This design was run with modified .lib files in place of the original ASAP7 PDK's. Gate delays, capacitances and power were changed (see the excerpt below), so these are not the results of the original ASAP7. The PDK's .lef, .gds and wire RC files are unchanged.

## config.mk

```make
export PLATFORM = asap7
export DESIGN_NAME = write_state
export DESIGN_NICKNAME = d
export VERILOG_FILES = /design/src/rtl/fifo_pkg.sv /design/src/rtl/binary_to_gray.sv /design/src/rtl/gray_sync.sv /design/src/rtl/gray_to_binary.sv /design/src/rtl/write_state.sv
export SDC_FILE = /design/constraint.sdc
export NUM_CORES = 1
export LEC_CHECK = 0
export BUFFER_PORTS_ARGS = -buffer_cell BUFx2_ASAP7_75t_R
export CAP_MARGIN = 20
export CELL_PAD_IN_SITES_DETAIL_PLACEMENT = 1
export CELL_PAD_IN_SITES_GLOBAL_PLACEMENT = 1
export CORE_MARGIN = 1
export CORE_UTILIZATION = 40
export CORNER = TC
export DETAILED_ROUTE_END_ITERATION = 12
export MAX_ROUTING_LAYER = M5
export PLACE_DENSITY_LB_ADDON = 0.1
export SYNTH_ARGS = -nofsm -noshare
export SYNTH_HDL_FRONTEND = slang
export SYNTH_HIERARCHICAL = 1
export SYNTH_MINIMUM_KEEP_SIZE = 0
export SYNTH_SLANG_ARGS = --single-unit
export TC_NLDM_LIB_FILES = /design/modified/asap7sc7p5t_AO_RVT_TT_nldm_211120.lib /design/modified/asap7sc7p5t_INVBUF_RVT_TT_nldm_220122.lib /design/modified/asap7sc7p5t_OA_RVT_TT_nldm_211120.lib /design/modified/asap7sc7p5t_SIMPLE_RVT_TT_nldm_211120.lib /design/modified/asap7sc7p5t_SEQ_RVT_TT_nldm_220123.lib
```

## constraint.sdc

```tcl
# times in ps, capacitances in fF
create_clock -name clock -period 610 [get_ports clock]
set_input_delay 91.5 -clock clock [delete_from_list [all_inputs] [get_ports clock]]
set_output_delay 91.5 -clock clock [all_outputs]
set_load 1 [all_outputs]
```

## src/rtl/fifo_pkg.sv

```systemverilog
// fifo_pkg: shared defaults and helpers for the dual-clock gray-pointer FIFO
// Contents: DEFAULT_ADDRESS_WIDTH, DEFAULT_SYNC_STAGES, capacity(width) = usable entries
package fifo_pkg;
   localparam int DEFAULT_ADDRESS_WIDTH = 4;
   localparam int DEFAULT_SYNC_STAGES = 2;
   function automatic int capacity(input int width);
      return (1 << width) - 1;
   endfunction
endpackage

```

## src/rtl/binary_to_gray.sv

```systemverilog
// binary_to_gray: combinational binary to reflected gray code converter
// Ports: binary (in, WIDTH), gray (out, WIDTH)
module binary_to_gray #(
   parameter int WIDTH = 4
) (
   input  logic [WIDTH-1:0] binary,
   output logic [WIDTH-1:0] gray
);
   assign gray = binary ^ (binary >> 1);
endmodule

```

## src/rtl/gray_sync.sv

```systemverilog
// gray_sync: WIDTH x STAGES flop chain carrying a gray pointer across clock domains
// Ports: clock, reset (sync, active-high), async_data (in, WIDTH), sync_data (out, WIDTH)
module gray_sync #(
   parameter int WIDTH = 4,
   parameter int STAGES = 2
) (
   input  logic             clock,
   input  logic             reset,
   input  logic [WIDTH-1:0] async_data,
   output logic [WIDTH-1:0] sync_data
);
   if (STAGES < 2) begin : g_bad_stages
      $error("gray_sync needs at least two stages");
   end
   logic [WIDTH-1:0] stage [STAGES];
   // Pure flop-to-flop chain: nothing may sit between stages.
   always_ff @(posedge clock) begin
      if (reset) begin
         for (int i = 0; i < STAGES; i++) stage[i] <= '0;
      end else begin
         stage[0] <= async_data;
         for (int i = 1; i < STAGES; i++) stage[i] <= stage[i-1];
      end
   end
   assign sync_data = stage[STAGES-1];
endmodule

```

## src/rtl/gray_to_binary.sv

```systemverilog
// gray_to_binary: combinational reflected gray code to binary converter
// Ports: gray (in, WIDTH), binary (out, WIDTH)
module gray_to_binary #(
   parameter int WIDTH = 4
) (
   input  logic [WIDTH-1:0] gray,
   output logic [WIDTH-1:0] binary
);
   for (genvar i = 0; i < WIDTH; i++) begin : g_bit
      assign binary[i] = ^gray[WIDTH-1:i];
   end
endmodule

```

## src/rtl/write_state.sv

```systemverilog
// write_state: write-domain pointer manager for the dual-clock gray-pointer FIFO
// Ports: clock, reset (sync, active-high), increment, clear_overflow, read_address_gray (async in);
//        write_address, write_address_gray (registered), write_enable, full, almost_full, level, overflow
module write_state
   import fifo_pkg::*;
#(
   parameter int ADDRESS_WIDTH = DEFAULT_ADDRESS_WIDTH,
   parameter int SYNC_STAGES = DEFAULT_SYNC_STAGES,
   parameter int ALMOST_FULL_THRESHOLD = 12
) (
   input  logic                     clock,
   input  logic                     reset,
   input  logic                     increment,
   input  logic                     clear_overflow,
   input  logic [ADDRESS_WIDTH-1:0] read_address_gray,
   output logic [ADDRESS_WIDTH-1:0] write_address,
   output logic [ADDRESS_WIDTH-1:0] write_address_gray,
   output logic                     write_enable,
   output logic                     full,
   output logic                     almost_full,
   output logic [ADDRESS_WIDTH-1:0] level,
   output logic                     overflow
);
   if (ALMOST_FULL_THRESHOLD < 1 || ALMOST_FULL_THRESHOLD > capacity(ADDRESS_WIDTH)) begin : g_bad_threshold
      $error("ALMOST_FULL_THRESHOLD out of range");
   end
   localparam logic [ADDRESS_WIDTH-1:0] ALMOST_FULL_LEVEL = ADDRESS_WIDTH'(ALMOST_FULL_THRESHOLD);
   logic [ADDRESS_WIDTH-1:0] next_address;
   logic [ADDRESS_WIDTH-1:0] next_address_gray;
   logic [ADDRESS_WIDTH-1:0] read_gray_sync;
   logic [ADDRESS_WIDTH-1:0] read_address_sync;
   gray_sync #(.WIDTH(ADDRESS_WIDTH), .STAGES(SYNC_STAGES)) read_sync (
      .clock(clock),
      .reset(reset),
      .async_data(read_address_gray),
      .sync_data(read_gray_sync)
   );
   gray_to_binary #(.WIDTH(ADDRESS_WIDTH)) read_decode (
      .gray(read_gray_sync),
      .binary(read_address_sync)
   );
   binary_to_gray #(.WIDTH(ADDRESS_WIDTH)) write_encode (
      .binary(next_address),
      .gray(next_address_gray)
   );
   assign next_address = write_address + 1'b1;
   assign full = next_address == read_address_sync;
   assign level = write_address - read_address_sync;
   assign almost_full = level >= ALMOST_FULL_LEVEL;
   // Held low during reset so no stray memory write lands while pointers clear.
   assign write_enable = increment & ~full & ~reset;
   // The gray pointer is loaded from the encoded next address so the read domain
   // only ever sees a flop output changing one bit per write.
   always_ff @(posedge clock) begin
      if (reset) begin
         write_address <= '0;
         write_address_gray <= '0;
         overflow <= 1'b0;
      end else begin
         if (write_enable) begin
            write_address <= next_address;
            write_address_gray <= next_address_gray;
         end
         if (increment && full) overflow <= 1'b1;
         else if (clear_overflow) overflow <= 1'b0;
      end
   end
endmodule

```

## asap7_excerpts/config.mk

```make
# Some lines of asap7/config.mk
# The design's config.mk overrides what is set with ?=.
export DONT_USE_CELLS          = *x1p*_ASAP7* *xp*_ASAP7*
export DONT_USE_CELLS          += SDF* ICG*
export IO_PLACER_H             ?= M4
export IO_PLACER_V             ?= M5
export PLACE_DENSITY ?= 0.60
export MIN_ROUTING_LAYER       ?= M2
export MIN_CLK_ROUTING_LAYER   ?= M4
export MAX_ROUTING_LAYER       ?= M7
```

## asap7_excerpts/tech.lef

```lef
# Some lines of asap7/lef/asap7_tech_1x_201209.lef
LAYER M2
  TYPE ROUTING ;
  DIRECTION HORIZONTAL ;
  WIDTH 0.018 ;
  PITCH 0.045 0.036 ;
END M2
LAYER M3
  TYPE ROUTING ;
  DIRECTION VERTICAL ;
  PITCH 0.036 ;
  WIDTH 0.018 ;
END M3
LAYER M4
  TYPE ROUTING ;
  DIRECTION HORIZONTAL ;
  PITCH 0.048 ;
  WIDTH 0.024 ;
END M4
LAYER M5
  TYPE ROUTING ;
  DIRECTION VERTICAL ;
  PITCH 0.048 ;
  WIDTH 0.024 ;
END M5
LAYER M6
  TYPE ROUTING ;
  DIRECTION HORIZONTAL ;
  PITCH 0.064 ;
  WIDTH 0.032 ;
END M6
LAYER M7
  TYPE ROUTING ;
  DIRECTION VERTICAL ;
  PITCH 0.064 ;
  WIDTH 0.032 ;
  TYPE ROUTING ;
  DIRECTION VERTICAL ;
END M7
# Some lines of asap7/lef/asap7sc7p5t_28_R_1x_220121a.lef
SITE asap7sc7p5t
  CLASS CORE ;
  SIZE 0.054 BY 0.270 ;
END asap7sc7p5t
```

## asap7_excerpts/setRC.tcl

```tcl
# Some lines of asap7/setRC.tcl
# kohm/um and fF/um, for estimates until the routed wires are extracted.
set_layer_rc -layer M2 -resistance 4.62311E-02 -capacitance 1.84542E-01
set_layer_rc -layer M3 -resistance 3.63251E-02 -capacitance 1.53955E-01
set_layer_rc -layer M4 -resistance 2.03083E-02 -capacitance 1.89434E-01
set_layer_rc -layer M5 -resistance 1.93005E-02 -capacitance 1.71593E-01
set_layer_rc -layer M6 -resistance 1.18619E-02 -capacitance 1.76146E-01
set_layer_rc -layer M7 -resistance 1.25311E-02 -capacitance 1.47030E-01
set_wire_rc -signal -resistance 3.23151E-02 -capacitance 1.73323E-01
set_wire_rc -clock -resistance 5.13971E-02 -capacitance 1.44549E-01
```

## asap7_excerpts/modified/cells.lib

```liberty
/* modified .lib (not the original values) */
/* Excerpt of the modified library that the flow read. It holds, for a selection of cell families,
   the type with the most instances after synthesis (run 1). It also covers part of the worst setup
   path after layout (run 1). Some of that path's arcs have their delay table, with only the index
   points near the path's slews and loads. Of an arc's conditions, only those that set its delay on
   the path are kept. The other tables are samples, cut to their first index points. Units and
   nominal conditions, the same in each file, are given once. Other cells, attributes and tables are
   omitted. */
/* /design/modified/asap7sc7p5t_AO_RVT_TT_nldm_211120.lib (modified) */
library (asap7sc7p5t_AO_RVT_TT_nldm_211120) {
  delay_model : table_lookup;
  capacitive_load_unit (1,ff);
  leakage_power_unit : "1pW";
  time_unit : "1ps";
  voltage_unit : "1V";
  nom_voltage : 0.7;
  lu_table_template (delay_template_7x7_x1) {
    variable_1 : input_net_transition;
    variable_2 : total_output_net_capacitance;
  }
  cell (AO21x1_ASAP7_75t_R) {
    area : 0.08748;
    leakage_power () {
      value : 88.5731;
    }
    pin (Y) {
      direction : output;
      function : "(A1 * A2) + (B)";
      timing () {
        related_pin : "A1";
        timing_sense : positive_unate;
        timing_type : combinational;
        cell_rise (delay_template_7x7_x1) {
          index_1 ("5, 10, 20");
          index_2 ("0.72, 1.44, 2.88");
          values ( \
            "16.9968, 20.3328, 26.3947", \
            "18.1262, 21.4606, 27.5169", \
            "20.2007, 23.5387, 29.6073" \
          );
        }
      }
    }
    pin (A1) {
      direction : input;
      capacitance : 0.494862;
      rise_capacitance : 0.494862;
      fall_capacitance : 0.487256;
    }
    pin (A2) {
      direction : input;
      capacitance : 0.507318;
      rise_capacitance : 0.507318;
      fall_capacitance : 0.506953;
    }
    pin (B) {
      direction : input;
      capacitance : 0.507956;
      rise_capacitance : 0.502414;
      fall_capacitance : 0.507956;
    }
  }
}
/* /design/modified/asap7sc7p5t_INVBUF_RVT_TT_nldm_220122.lib (modified) */
library (asap7sc7p5t_INVBUF_RVT_TT_nldm_211120) {
  lu_table_template (delay_template_7x7_x1) {
    variable_1 : input_net_transition;
    variable_2 : total_output_net_capacitance;
  }
  power_lut_template (power_template_7x7_x1) {
    variable_1 : input_transition_time;
    variable_2 : total_output_net_capacitance;
  }
  cell (BUFx2_ASAP7_75t_R) {
    area : 0.0729;
    leakage_power () {
      value : 100.955;
    }
    pin (Y) {
      direction : output;
      function : "A";
    }
    pin (A) {
      direction : input;
      capacitance : 0.518251;
      rise_capacitance : 0.518251;
      fall_capacitance : 0.518203;
    }
  }
  cell (BUFx3_ASAP7_75t_R) {
    area : 0.08748;
    pin (Y) {
      direction : output;
      function : "A";
      timing () {
        related_pin : "A";
        timing_sense : positive_unate;
        timing_type : combinational;
        cell_rise (delay_template_7x7_x1) {
          index_1 ("5, 10");
          index_2 ("1.44, 2.88, 5.76");
          values ( \
            "26.2244, 30.3405, 37.559", \
            "29.2547, 33.3503, 40.5643" \
          );
        }
      }
    }
    pin (A) {
      direction : input;
      capacitance : 0.610702;
      rise_capacitance : 0.610702;
      fall_capacitance : 0.610679;
    }
  }
  cell (INVx1_ASAP7_75t_R) {
    area : 0.04374;
    leakage_power () {
      value : 31.7185;
    }
    pin (Y) {
      direction : output;
      function : "!A";
      internal_power () {
        related_pin : "A";
        rise_power (power_template_7x7_x1) {
          index_1 ("5, 10, 20");
          index_2 ("0.72, 1.44, 2.88");
          values ( \
            "0.165343, 0.16967, 0.172592", \
            "0.158082, 0.162164, 0.163414", \
            "0.155536, 0.158116, 0.163245" \
          );
        }
      }
    }
    pin (A) {
      direction : input;
      capacitance : 0.619928;
      rise_capacitance : 0.619928;
      fall_capacitance : 0.619647;
    }
  }
  cell (INVx2_ASAP7_75t_R) {
    area : 0.05832;
    pin (Y) {
      direction : output;
      function : "!A";
      timing () {
        related_pin : "A";
        timing_sense : negative_unate;
        timing_type : combinational;
        cell_fall (delay_template_7x7_x1) {
          index_1 ("20, 40, 80");
          index_2 ("1.44, 2.88, 5.76");
          values ( \
            "13.9129, 18.8172, 26.2547", \
            "18.2697, 25.0483, 35.1357", \
            "23.8371, 33.2138, 47.3287" \
          );
        }
      }
    }
    pin (A) {
      direction : input;
      capacitance : 1.19281;
      rise_capacitance : 1.19281;
      fall_capacitance : 1.19161;
    }
  }
}
/* /design/modified/asap7sc7p5t_OA_RVT_TT_nldm_211120.lib (modified) */
library (asap7sc7p5t_OA_RVT_TT_nldm_211120) {
  lu_table_template (delay_template_7x7_x1) {
    variable_1 : input_net_transition;
    variable_2 : total_output_net_capacitance;
  }
  cell (OA21x2_ASAP7_75t_R) {
    area : 0.10206;
    leakage_power () {
      value : 197.382;
    }
    pin (Y) {
      direction : output;
      function : "(A1 * B) + (A2 * B)";
      timing () {
        related_pin : "A1";
        timing_sense : positive_unate;
        timing_type : combinational;
        cell_rise (delay_template_7x7_x1) {
          index_1 ("5, 10, 20");
          index_2 ("1.44, 2.88, 5.76");
          values ( \
            "27.5557, 32.3736, 40.7359", \
            "29.5426, 34.3572, 42.7091", \
            "33.8672, 38.6087, 46.9753" \
          );
        }
      }
    }
    pin (A1) {
      direction : input;
      capacitance : 0.410466;
      rise_capacitance : 0.404887;
      fall_capacitance : 0.410466;
    }
    pin (A2) {
      direction : input;
      capacitance : 0.432819;
      rise_capacitance : 0.432104;
      fall_capacitance : 0.432819;
    }
    pin (B) {
      direction : input;
      capacitance : 0.423764;
      rise_capacitance : 0.423764;
      fall_capacitance : 0.418182;
    }
  }
}
/* /design/modified/asap7sc7p5t_SIMPLE_RVT_TT_nldm_211120.lib (modified) */
library (asap7sc7p5t_SIMPLE_RVT_TT_nldm_211120) {
  lu_table_template (delay_template_7x7_x1) {
    variable_1 : input_net_transition;
    variable_2 : total_output_net_capacitance;
  }
  power_lut_template (power_template_7x7_x1) {
    variable_1 : input_transition_time;
    variable_2 : total_output_net_capacitance;
  }
  cell (AND2x2_ASAP7_75t_R) {
    area : 0.08748;
    leakage_power () {
      value : 163.267;
    }
    pin (Y) {
      direction : output;
      function : "(A * B)";
      timing () {
        related_pin : "B";
        timing_sense : positive_unate;
        timing_type : combinational;
        cell_rise (delay_template_7x7_x1) {
          index_1 ("10, 20, 40, 80, 160");
          index_2 ("1.44, 2.88, 5.76");
          values ( \
            "18.517, 21.6897, 27.2078", \
            "21.1993, 24.3486, 29.883", \
            "25.6833, 28.9097, 34.5078", \
            "31.6143, 34.8757, 40.5167", \
            "39.4114, 42.8523, 48.53" \
          );
        }
      }
    }
    pin (A) {
      direction : input;
      capacitance : 0.338328;
      rise_capacitance : 0.338328;
      fall_capacitance : 0.329072;
    }
    pin (B) {
      direction : input;
      capacitance : 0.368425;
      rise_capacitance : 0.368217;
      fall_capacitance : 0.368425;
    }
  }
  cell (FAx1_ASAP7_75t_R) {
    area : 0.20412;
    leakage_power () {
      value : 256.749;
    }
    pin (CON) {
      direction : output;
      function : "(!A * !B) + (!A * !CI) + (!B * !CI)";
      timing () {
        related_pin : "CI";
        timing_sense : negative_unate;
        timing_type : combinational;
        when : "(A * !B)";
        cell_fall (delay_template_7x7_x1) {
          index_1 ("10, 20, 40");
          index_2 ("0.72, 1.44, 2.88");
          values ( \
            "15.3076, 19.4658, 27.6102", \
            "18.3187, 22.5031, 30.7394", \
            "23.7084, 28.7885, 37.0189" \
          );
        }
      }
    }
    pin (SN) {
      direction : output;
      function : "(A * B * !CI) + (A * !B * CI) + (!A * B * CI) + (!A * !B * !CI)";
    }
    pin (A) {
      direction : input;
      capacitance : 1.82696;
      rise_capacitance : 1.82329;
      fall_capacitance : 1.82696;
    }
    pin (B) {
      direction : input;
      capacitance : 1.99671;
      rise_capacitance : 1.99586;
      fall_capacitance : 1.99671;
    }
    pin (CI) {
      direction : input;
      capacitance : 1.49446;
      rise_capacitance : 1.4923;
      fall_capacitance : 1.49446;
    }
  }
  cell (NAND2x1_ASAP7_75t_R) {
    area : 0.08748;
    leakage_power () {
      value : 93.0602;
    }
    pin (Y) {
      direction : output;
      function : "(!A) + (!B)";
      timing () {
        related_pin : "A";
        timing_sense : negative_unate;
        timing_type : combinational;
        cell_rise (delay_template_7x7_x1) {
          index_1 ("5, 10");
          index_2 ("0.72, 1.44, 2.88");
          values ( \
            "12.4525, 16.0096, 22.9474", \
            "14.511, 18.1848, 25.0994" \
          );
        }
      }
    }
    pin (A) {
      direction : input;
      capacitance : 0.752539;
      rise_capacitance : 0.752539;
      fall_capacitance : 0.725018;
    }
    pin (B) {
      direction : input;
      capacitance : 0.752652;
      rise_capacitance : 0.751521;
      fall_capacitance : 0.752652;
    }
  }
  cell (NOR2x1_ASAP7_75t_R) {
    area : 0.08748;
    leakage_power () {
      value : 92.731;
    }
    pin (Y) {
      direction : output;
      function : "(!A * !B)";
      timing () {
        related_pin : "A";
        timing_sense : negative_unate;
        timing_type : combinational;
        cell_rise (delay_template_7x7_x1) {
          index_1 ("5, 10");
          index_2 ("0.72, 1.44, 2.88");
          values ( \
            "15.9534, 20.7761, 30.2768", \
            "18.538, 23.3987, 32.9488" \
          );
        }
      }
      internal_power () {
        related_pin : "B";
        rise_power (power_template_7x7_x1) {
          index_1 ("5, 10, 20");
          index_2 ("0.72, 1.44");
          values ( \
            "0.250889, 0.255806", \
            "0.242935, 0.250501", \
            "0.237474, 0.241505" \
          );
        }
      }
    }
    pin (A) {
      direction : input;
      capacitance : 0.901224;
      rise_capacitance : 0.867369;
      fall_capacitance : 0.901224;
    }
    pin (B) {
      direction : input;
      capacitance : 0.915462;
      rise_capacitance : 0.915462;
      fall_capacitance : 0.913239;
    }
  }
  cell (OR3x1_ASAP7_75t_R) {
    area : 0.08748;
    leakage_power () {
      value : 101.75;
    }
    pin (Y) {
      direction : output;
      function : "(A) + (B) + (C)";
      timing () {
        related_pin : "A";
        timing_sense : positive_unate;
        timing_type : combinational;
        cell_rise (delay_template_7x7_x1) {
          index_1 ("5, 10, 20");
          index_2 ("0.72, 1.44");
          values ( \
            "18.6266, 22.911", \
            "20.9726, 25.2489", \
            "24.9976, 29.2842" \
          );
        }
      }
    }
    pin (A) {
      direction : input;
      capacitance : 0.419971;
      rise_capacitance : 0.419971;
      fall_capacitance : 0.418483;
    }
    pin (B) {
      direction : input;
      capacitance : 0.392674;
      rise_capacitance : 0.384638;
      fall_capacitance : 0.392674;
    }
    pin (C) {
      direction : input;
      capacitance : 0.392877;
      rise_capacitance : 0.384091;
      fall_capacitance : 0.392877;
    }
  }
  cell (XNOR2x1_ASAP7_75t_R) {
    area : 0.17496;
    pin (Y) {
      direction : output;
      function : "(A * B) + (!A * !B)";
      timing () {
        related_pin : "B";
        timing_sense : positive_unate;
        timing_type : combinational;
        when : "A";
        cell_rise (delay_template_7x7_x1) {
          index_1 ("40, 80");
          index_2 ("1.44, 2.88, 5.76");
          values ( \
            "43.3057, 48.8494, 58.4589", \
            "52.0409, 57.6686, 67.4272" \
          );
        }
      }
    }
    pin (A) {
      direction : input;
      capacitance : 1.50436;
      rise_capacitance : 1.4715;
      fall_capacitance : 1.50436;
    }
    pin (B) {
      direction : input;
      capacitance : 1.50119;
      rise_capacitance : 1.49039;
      fall_capacitance : 1.50119;
    }
  }
  cell (XNOR2x2_ASAP7_75t_R) {
    area : 0.16038;
    leakage_power () {
      value : 175.037;
    }
    pin (Y) {
      direction : output;
      function : "(A * B) + (!A * !B)";
    }
    pin (A) {
      direction : input;
      capacitance : 0.962928;
      rise_capacitance : 0.958709;
      fall_capacitance : 0.962928;
    }
    pin (B) {
      direction : input;
      capacitance : 0.930945;
      rise_capacitance : 0.930945;
      fall_capacitance : 0.827412;
    }
  }
  cell (XOR2x2_ASAP7_75t_R) {
    area : 0.16038;
    pin (Y) {
      direction : output;
      function : "(A * !B) + (!A * B)";
      timing () {
        related_pin : "B";
        timing_sense : negative_unate;
        timing_type : combinational;
        when : "A";
        cell_rise (delay_template_7x7_x1) {
          index_1 ("10, 20, 40");
          index_2 ("1.44, 2.88, 5.76");
          values ( \
            "51.7551, 57.4789, 67.2787", \
            "56.9865, 62.7095, 72.5384", \
            "65.8597, 71.6821, 81.5047" \
          );
        }
      }
    }
    pin (A) {
      direction : input;
      capacitance : 0.911629;
      rise_capacitance : 0.830756;
      fall_capacitance : 0.911629;
    }
    pin (B) {
      direction : input;
      capacitance : 0.962311;
      rise_capacitance : 0.962311;
      fall_capacitance : 0.954694;
    }
  }
}
/* /design/modified/asap7sc7p5t_SEQ_RVT_TT_nldm_220123.lib (modified) */
library (asap7sc7p5t_SEQ_RVT_TT_nldm_220123) {
  lu_table_template (delay_template_7x7) {
    variable_1 : input_net_transition;
    variable_2 : total_output_net_capacitance;
  }
  power_lut_template (passive_power_template_7x1) {
    variable_1 : input_transition_time;
  }
  cell (DFFHQNx1_ASAP7_75t_R) {
    area : 0.2916;
    leakage_power () {
      value : 190.682;
    }
    pin (QN) {
      direction : output;
      function : "IQN";
      timing () {
        related_pin : "CLK";
        timing_sense : non_unate;
        timing_type : rising_edge;
        cell_rise (delay_template_7x7) {
          index_1 ("20, 40, 80, 160");
          index_2 ("0.72, 1.44");
          values ( \
            "64.837, 70.9368", \
            "71.588, 77.6905", \
            "80.8967, 86.9755", \
            "93.5409, 99.6257" \
          );
        }
      }
    }
    pin (CLK) {
      direction : input;
      capacitance : 0.375041;
      rise_capacitance : 0.374829;
      fall_capacitance : 0.375041;
      internal_power () {
        when : "(!D * !QN)";
        fall_power (passive_power_template_7x1) {
          index_1 ("5, 10, 20");
          values ( \
            "0.826325, 0.821383, 0.812889" \
          );
        }
      }
    }
    pin (D) {
      direction : input;
      capacitance : 0.441469;
      rise_capacitance : 0.441469;
      fall_capacitance : 0.439008;
    }
    ff (IQN,IQNN) {
      clocked_on : "CLK";
      next_state : "!D";
    }
  }
}
```

The following results are with the modified .lib, not the original.
## The excerpt's cells in the synthesized netlist (run 1)

Cells by type:

| cell | number | area of all instances (µm²) |
|---|---|---|
| INVx1 | 19 | 0.831 |
| DFFHQNx1 | 17 | 4.957 |
| NOR2x1 | 14 | 1.225 |
| AO21x1 | 9 | 0.787 |
| BUFx2 | 7 | 0.510 |
| AND2x2 | 6 | 0.525 |
| XNOR2x2 | 5 | 0.802 |
| XOR2x2 | 4 | 0.642 |
| OA21x2 | 4 | 0.408 |
| NAND2x1 | 3 | 0.262 |
| OR3x1 | 3 | 0.262 |
| FAx1 | 2 | 0.408 |
| XNOR2x1 | 2 | 0.350 |
| INVx2 | 1 | 0.058 |
| other types (11) | 24 | 4.024 |
| all cells | 120 | 16.053 |

## Worst setup path after layout (run 1), arc by arc

With extracted wires. A load is pins plus wire; the timer also models wire resistance, so a delay can differ from the table's value at that load.

- Path kind: flip-flop to output port
- Launch clock arrival: 75.2 ps

Arc by arc:

| cell | arc | edge in and out | input wire delay (ps) | input slew (ps) | output load (fF) | cell delay (ps) |
|---|---|---|---|---|---|---|
| DFFHQNx1 | CLK -> QN | rise -> rise | 0.0 | 44.6 | 1.25 | 77.1 |
| INVx2 | A -> Y | rise -> fall | 0.1 | 28.5 | 1.70 | 16.7 |
| XOR2x2 | B -> Y | fall -> rise | 0.1 | 18.1 | 4.63 | 67.5 |
| XNOR2x1 | B -> Y | rise -> rise | 0.5 | 40.8 | 2.24 | 46.5 |
| AND2x2 | B -> Y | rise -> rise | 0.2 | 45.7 | 2.11 | 28.0 |
| FAx1 | CI -> CON | rise -> fall | 0.1 | 15.5 | 0.68 | 16.7 |
| INVx1 | A -> Y | fall -> rise | 0.0 | 38.7 | 1.58 | 30.5 |
| FAx1 | CI -> CON | rise -> fall | 0.1 | 34.9 | 1.03 | 24.4 |
| XOR2x2 | B -> Y | fall -> rise | 0.1 | 37.0 | 1.10 | 63.2 |
| AND2x2 | B -> Y | rise -> rise | 0.1 | 17.5 | 0.68 | 18.9 |
| BUFx3 | A -> Y | rise -> rise | 0.1 | 8.4 | 1.14 | 27.4 |

- Data arrival time: 493.5 ps
- Required time: 518.5 ps
- Setup slack: 25.0 ps

The following results are with the modified .lib, not the original.
==> reports/metrics.cfg, run 1 <==
[outcome]
status = finished, final reports clean

[yosys]
synth_fp_nets = 130
yosys_warnings = 35
ys_ff_latch = 17
yosysSeqAreaShare = 0.3088
synth_fa_ha_area_frac = 0.02543
synth_compound_area_frac = 0.1853
synth_comb_area_leader = compound AO/OA/AOI/OAI gates
synth_cells = 120
synthXorXnorAreaFrac = 0.1553
syn_avg_cell_area_um2 = 0.1338
netlist_area_um2 = 16.05
yosys.area_share.simple = 0.1708
ys_types = 25

[setup_path]
path_max_fanout = 4
crit_type = flop to primary output
start_kind = flop
cp.required_ps = 519
crit_arrival_ps = 493
cp-end-kind = primary output
cp_cell_sequence = INVx2 -> XOR2x2 -> XNOR2x1 -> AND2x2 -> FAx1 -> INVx1 -> FAx1 -> XOR2x2 -> AND2x2 -> BUFx3
slowest_stage = DFFHQNx1
slowest_delay_ps = 77

[detailed_routing]
routedWlPerCell_um = 1.367
drtAntennaViolNets = 0
m3_length_um = 119
drt-m2-wl_um = 110
drc = 0
dr_wl_m4_um = 17
num_vias = 935
wl_um = 257
first_iter_violations = 26
drt-pass1-iter-count = 2
post_drt_via_cell_ratio = 4.973

[sta]
tns_ps = 0
final.setup_skew_ps = 5.636
tightest_slew_ps = 151.9
relSlewSlack = 0.5253
setup_ws_ps = 25.04
fin_crit_ps = 585.0
fmax_mhz = 1710
finalSetupViolCount = 0
rsz0062_at_grt = false
slew_viol_final = 0
finalCritPeriodShare = 0.9589
hold_violations = 0

[layout]
final_nets = 153
n_antenna_cell = 0
multi_input_area_um2 = 8.617
post-route-cell-area_um2 = 18.60
area_growth_pct = 15.89
final.fill_count = 267
seq_area_um2 = 4.957
layout_commonest_cell = BUFx2
most-common-layout-cells = 25 x BUFx2, 18 x INVx1, 17 x DFFHQNx1, 14 x NOR2x1, 9 x AO21x1
final_layout_size_suffix_gt1_frac = 0.4155

[floorplan]
start_util = 0.4127
rows = 23
die_w_um = 8.334
core_um2 = 38.90
die_area_um2 = 69.46
die-height_um = 8.334
ios = 24

[power]
combPwrFrac = 0.343
seqPwrFrac = 0.501
pwr-share-clk = 0.156
powerDensity_nw_per_um2 = 6090
p_int_w = 0.00008226
switching_share = 0.2738
vdd_drop_max_mv = 1.377
p_leak_nw = 12.01
power.switching_w = 0.00003103

[placed_design]
place_area_um2 = 17.60
dp_hpwl_um = 202.7
io_buffers = 23
place_congestion = 0.5369
post-place-ws_ps = 77.64

[clock_network]
cts_max_level = 1
clk_pin_slew_ps = 45
cts_tree = built
cts_hold_buffers = 0
cts-root-buf = BUFx2
numCtsBuffers = 3
clock_latency_ps = 76
clkSinkCount = 17
cts_max_path_buffers = 2

[flow_run]
maxCapViolCount = 0

[global_route]
grt_remaining_overflow = 0
grt_pass1_vias = 943
grt_max_degree = 17
grtUsageTotal = 0.06342
grt_first_pass_wirelength_um = 420

[hold_path]
hold_class = input pin to flop

power by group through the flow:
| stage | logic [W] | registers, W | clock network, W |
|---|---|---|---|
| 2_1_floorplan | 0.0000323 | 0.0000572 | 0 |
| 3_3_place_gp | 0.0000354 | 0.0000590 | 0 |
| 3_5_place_dp | 0.0000358 | 0.0000591 | 0 |
| 4_1_cts | 0.0000370 | 0.0000569 | 0.0000184 |
| 5_1_grt | 0.0000412 | 0.0000572 | 0.0000193 |
| 6_report | 0.0000388 | 0.0000568 | 0.0000177 |
state kept, by name (all words and copies together) (netlist names):
name / flops
write_address_gray: 4
write_address: 4
read_sync/stage: 8
overflow: 1
metal layers:
metal / track usage / up-vias / part of all wire
M1: - / 400 / -
M2: 0.1055 / 489 / 0.43
M3: 0.09611 / 33 / 0.46
M4: 0.01996 / 13 / 0.066
M5: 0.01588 / 0 / 0.035
M6: - / 0 / 0
M7: - / - / 0
cell type report:
class,count,share of cell area
multi-input cells,70,0.4632
repair buffers,30,0.1238
flip-flops and latches,17,0.2665
inverters,21,0.05486
well taps,46,0.07210
clock buffers,4,0.01959
per-stage QoR:
stage          std cells    power, W  hold slack [ps]    util
4_1_cts              184   0.0001122            25.67  0.4685
3_5_place_dp         177  0.00009487            69.84  0.4524
5_1_grt              188   0.0001176            21.51  0.4783
2_1_floorplan        120  0.00008953            65.78       -
3_3_place_gp         177  0.00009437            69.07  0.4524
6_report             188   0.0001133            28.35  0.4783
synth_stat cells:
master / count / share of area
OR3x1: 3 / 0.016
DFFHQNx1: 17 / 0.31
BUFx12f: 2 / 0.033
NAND2x2: 1 / 0.0091
AO21x1: 9 / 0.049
BUFx2: 7 / 0.032
BUFx6f: 3 / 0.027
XOR2x1: 4 / 0.044
INVx6: 1 / 0.0073
OA211x2: 1 / 0.0073
XNOR2x2: 5 / 0.050
AOI211x1: 4 / 0.044
AND3x1: 2 / 0.011
NOR2x2: 1 / 0.0091
NAND2x1: 3 / 0.016
NOR2x1: 14 / 0.076
XOR2x2: 4 / 0.040
AO221x1: 1 / 0.0091
AND2x2: 6 / 0.033
INVx2: 1 / 0.0036
FAx1: 2 / 0.025
OA21x2: 4 / 0.025
AOI221x1: 4 / 0.051
XNOR2x1: 2 / 0.022
INVx1: 19 / 0.052
path summary, 6_finish.rpt:
| kind | startpoint | endpoint | slack [ps] | cells past startpoint |
|---|---|---|---|---|
| setup / recovery | read_sync/stage[0][7] | almost_full | 25 | 10 |
| hold / removal | read_address_gray[2] | read_sync/stage[0][2] | 28 | 2 |
| setup reg to reg | read_sync/stage[0][7] | write_address_gray[2] | 150 | 9 |
| hold reg to reg | read_sync/stage[0][1] | read_sync/stage[0][5] | 68 | 1 |
cells by family after synthesis:
group           Yosys count
buf+inv                  33
simple gates             30
compound gates           23
flops                    17
xor+xnor                 15
fa+ha+maj                 2
repair_timing:
action | CTS | global route
resized for setup | 0 | 2
setup endpoints to repair | 2 | 3
setup buffers | 3 | 4
pin swaps | 3 | 5
critical path: cells and delay by family, from the launching register on:
family	cells	cell delay, ps
AND/OR/NAND/NOR	2	47
flip-flops	1	77
buffers and inverters	3	75
adder cells (fa/ha/maj)	2	41
XOR/XNOR	3	177
Power figures use the tool's default switching activity.
==> run 2, diff against run 1 <==
--- a/config.mk
+++ b/config.mk
@@ -8,3 +8,2 @@
 export BUFFER_PORTS_ARGS = -buffer_cell BUFx2_ASAP7_75t_R
-export CAP_MARGIN = 20
 export CELL_PAD_IN_SITES_DETAIL_PLACEMENT = 1
==> constraint.sdc (replaced) <==
# times in ps, capacitances in fF
create_clock -name clock -period 540 [get_ports clock]
set_input_delay 108 -clock clock [delete_from_list [all_inputs] [get_ports clock]]
set_output_delay 108 -clock clock [all_outputs]
set_load 1 [all_outputs]
The following results are with the modified .lib, not the original.
==> reports/metrics.cfg, run 2 (synthesized netlist as in run 1, its figures left out) <==
[floorplan]
die_area_um2 = 69.46
start_util = 0.4127
die-height_um = 8.334
ios = 24
die_w_um = 8.334
rows = 23
core_um2 = 38.90

[setup_path]
start_kind = flop
r2r_start = read_sync/stage[0][7]
crit_arrival_ps = 491
path_max_fanout = 4
crit_type = flop to primary output
cp.required_ps = 432
cp-end-kind = primary output
critPathLaunch = read_sync/stage[0][7]

[sta]
tightest_slew_ps = 151.6
relSlewSlack = 0.5262
fmax_mhz = 1670
tns_ps = -237.3
final.setup_skew_ps = 6.437
finalCritPeriodShare = 1.109
hold_violations = 0
setup_ws_ps = -58.63
fin_crit_ps = 598.6
finalSetupViolCount = 6
rsz0062_at_grt = true
slew_viol_final = 0

[global_route]
grt_remaining_overflow = 0
grt_max_degree = 16
busiest_layer = M2
grtUsagem2 = 0.1127
grtUsageTotal = 0.06600
grt_use_m4 = 0.01391
grtUsagem3 = 0.09892
grt_first_pass_wirelength_um = 444
grt_pass1_vias = 1047

[flow_run]
maxCapViolCount = 0

[power]
power.switching_w = 0.00003561
p_leak_nw = 12.56
vdd_drop_max_mv = 1.688
seqPwrFrac = 0.491
power_w = 0.0001306
pwr-share-clk = 0.155
combPwrFrac = 0.354
powerDensity_nw_per_um2 = 6860
p_int_w = 0.00009501
switching_share = 0.2726

[placed_design]
io_buffers = 23
place_congestion = 0.5172
place_area_um2 = 17.95
dp.cells = 181
dp_hpwl_um = 206.1

[clock_network]
cts_tree = built
clkSinkCount = 17
cts_max_path_buffers = 2
clock_latency_ps = 78
numCtsBuffers = 3
cts-root-buf = BUFx2
cts_hold_buffers = 0
cts_max_level = 1
clk_pin_slew_ps = 45

[layout]
largest_reg_flops = 8
n_antenna_cell = 0
most-common-layout-cells = 20 x BUFx2, 17 x DFFHQNx1, 15 x INVx1, 15 x BUFx3, 14 x NOR2x1
biggestRegsByFlops = read_sync/stage x8, write_address x4, write_address_gray x4
final_nets = 156
post-route-cell-area_um2 = 19.04
layout_commonest_cell = BUFx2
top_register = read_sync/stage
final_layout_size_suffix_gt1_frac = 0.4483
area_growth_pct = 18.62
final_cells = 191
final.fill_count = 268

[hold_path]
hold_class = input pin to flop
hp-start = read_address_gray[0]

[detailed_routing]
drtAntennaViolNets = 0
routedWlPerCell_um = 1.330
first_iter_violations = 16
drc = 0
post_drt_via_cell_ratio = 5.089
num_vias = 972
drt-pass1-iter-count = 2
wl_um = 254

[outcome]
status = finished with violations
violations = setup timing

[run 2: stage by stage]
step           utilization  setup slack [ps]  hold WS [ps]
3_3_place_gp        0.4614             17.88         68.97
3_5_place_dp        0.4614             8.334         70.33
2_1_floorplan            -             11.48         65.78
5_1_grt             0.4895            -80.54         38.71
6_report            0.4895            -58.63         44.14
4_1_cts             0.4861            -68.66         41.98
[run 2: worst paths after layout]
check                     endpoint  slack, ps  cells after the start
max                   write_enable        -59                     10
min          read_sync/stage[0][0]         44                      2
max reg2reg  write_address_gray[1]         76                     10
min reg2reg  read_sync/stage[0][4]         68                      1
[run 2: routing by layer]
layer  vias up  wire length (um)
M5           0                10
M3          35               116
M6           0                 0
M4          13                14
M1         404                 -
M7           -                 0
M2         520               112
[run 2: worst max-delay path: stages, from the launching register on]
cell	delay (ps)
DFFHQNx1	77
INVx2	17
XOR2x2	67
XNOR2x1	42
BUFx3	42
INVx2	10
OA211x2	45
OA21x2	40
AO21x1	28
INVx1	14
BUFx3	31
[run 2: repair_timing]
item,4_1_cts,5_1_grt
setup endpoints to repair,5,6
pin swaps,8,3
setup buffers,5,1
gates resized for setup,8,3
[run 2: power groups by stage]
stage           clock, W  combinational, W  sequential (W)
6_report       0.0000203         0.0000462       0.0000642
5_1_grt        0.0000217         0.0000491       0.0000645
4_1_cts        0.0000208         0.0000464       0.0000643
3_5_place_dp           0         0.0000426       0.0000667
3_3_place_gp           0         0.0000422       0.0000666
2_1_floorplan          0         0.0000365       0.0000646
[run 2: final cells by class]
cell class	instances	area, um^2	share of cell area
Multi-Input combinational cell	70	8.617	0.4525
Sequential cell	17	4.957	0.2603
Timing Repair Buffer	33	2.697	0.1417
Tap cell	46	1.341	0.07044
Inverter	21	1.064	0.05590
Clock buffer	4	0.3645	0.01914
==> run 3, diff against run 2 <==
- SETUP_SLACK_MARGIN: default -> 40.0
- SKIP_CTS_REPAIR_TIMING: default -> 1
The following results are with the modified .lib, not the original.
==> reports/metrics.cfg, run 3 (synthesized netlist as in run 1, its figures left out) <==
[clock_network]
clk_pin_slew_ps = 49
cts-root-buf = BUFx2
cts_tree = built
clkSinkCount = 17
clock_latency_ps = 80
cts_max_level = 1
numCtsBuffers = 3
cts_max_path_buffers = 2

[outcome]
status = finished with violations
violations = setup timing

[setup_path]
path_max_fanout = 4
cp-end-kind = primary output
r2r_start = read_sync/stage[0][7]
crit_end = almost_full
r2r_cells = 11
r2r-end = write_address[3]
cp.required_ps = 432
worst-r2r-setup-slack_ps = 55
crit_type = flop to primary output
start_kind = flop
critPathLaunch = read_sync/stage[0][7]
crit_arrival_ps = 499

[placed_design]
post-place-ws_ps = 12.34
place_congestion = 0.5293
io_buffers = 23
dp_hpwl_um = 202.3

[floorplan]
die_area_um2 = 69.46
rows = 23
core_um2 = 38.90
ios = 24
die_w_um = 8.334
die-height_um = 8.334
start_util = 0.4127

[power]
powerDensity_nw_per_um2 = 6786
p_leak_nw = 12.78
vdd_drop_max_mv = 1.684
power_w = 0.0001302

[sta]
fin_crit_ps = 606.9
final.setup_skew_ps = 7.592
rsz0062_at_grt = true
relSlewSlack = 0.5266
finalSetupViolCount = 5
fmax_mhz = 1648
slew_viol_final = 0
hold_violations = 0
tightest_slew_ps = 151.5
finalCritPeriodShare = 1.124
setup_ws_ps = -66.86

[detailed_routing]
wl_um = 250
num_vias = 977
routedWlPerCell_um = 1.295
drtAntennaViolNets = 0
drc = 0
drt-pass1-iter-count = 2
first_iter_violations = 38
post_drt_via_cell_ratio = 5.062

[layout]
n_antenna_cell = 0
top_register = read_sync/stage
layout_commonest_cell = BUFx2
area_growth_pct = 19.52
biggestRegsByFlops = read_sync/stage x8, write_address x4, write_address_gray x4
final_util = 0.4933
most-common-layout-cells = 21 x BUFx2, 17 x DFFHQNx1, 15 x INVx1, 15 x BUFx3, 14 x NOR2x1
final_nets = 158
final_layout_size_suffix_gt1_frac = 0.4558
largest_reg_flops = 8

[global_route]
grt_pass1_vias = 1019
grtUsageTotal = 0.06606
grt_remaining_overflow = 0
grt_first_pass_wirelength_um = 432
grt_max_degree = 16

[flow_run]
maxCapViolCount = 0

[hold_path]
hold_class = input pin to flop

-- run 3: final cells by class --
cell class	count	area [um^2]
Clock buffer	3	0.2187
Clock inverter	1	0.07290
Fill cell	275	19.71
Inverter	21	1.064
Multi-Input combinational cell	70	8.617
Sequential cell	17	4.957
Tap cell	46	1.341
Timing Repair Buffer	35	2.916
-- run 3: per-stage QoR --
stage | hold slack, ps | cells | area [um^2] | TNS (ps)
6_report | 39.23 | 193 | 19.19 | -269.5
5_1_grt | 30.33 | 193 | 19.19 | -400.9
4_1_cts | 36.65 | 184 | 18.18 | -377.3
3_5_place_dp | 69.46 | 180 | 17.89 | 0
3_3_place_gp | 68.93 | 180 | 17.89 | 0
2_1_floorplan | 65.78 | 120 | 16.11 | 0
-- run 3: worst min path at each step --
stage / start / end / slack (ps) / cells past startpoint
final: read_address_gray[2] / read_sync/stage[0][2] / 39 / 2
after detailed placement: read_sync/stage[0][1] / read_sync/stage[0][5] / 69 / 1
after global routing: read_address_gray[0] / read_sync/stage[0][0] / 30 / 2
after global placement: read_sync/stage[0][0] / read_sync/stage[0][4] / 69 / 1
after CTS: read_address_gray[0] / read_sync/stage[0][0] / 37 / 2
after floorplan: read_sync/stage[0][0] / read_sync/stage[0][4] / 66 / 1
-- run 3: critical path, stage by stage (launching register included) --
cell      delay, ps
DFFHQNx1         78
INVx2            17
XOR2x2           68
XNOR2x1          48
AND2x2           27
FAx1             20
INVx1            31
FAx1             24
XOR2x2           60
AND2x2           20
BUFx6f           26
-- run 3: power breakdown --
group / switching [W] / internal (W) / total (W) / leakage, nW
Sequential: 0.00000463 / 0.0000595 / 0.0000642 / 3.18
Clock: 0.0000108 / 0.00000629 / 0.0000171 / 0.199
Combinational: 0.0000211 / 0.0000279 / 0.0000489 / 9.40
-- run 3: layer usage --
metal / track usage / vias up / wire, um
M7: - / - / 0
M6: - / 0 / 0
M5: 0.03050 / 0 / 13
M4: 0.01996 / 14 / 16
M3: 0.09564 / 33 / 117
M2: 0.1038 / 521 / 102
M1: - / 409 / -
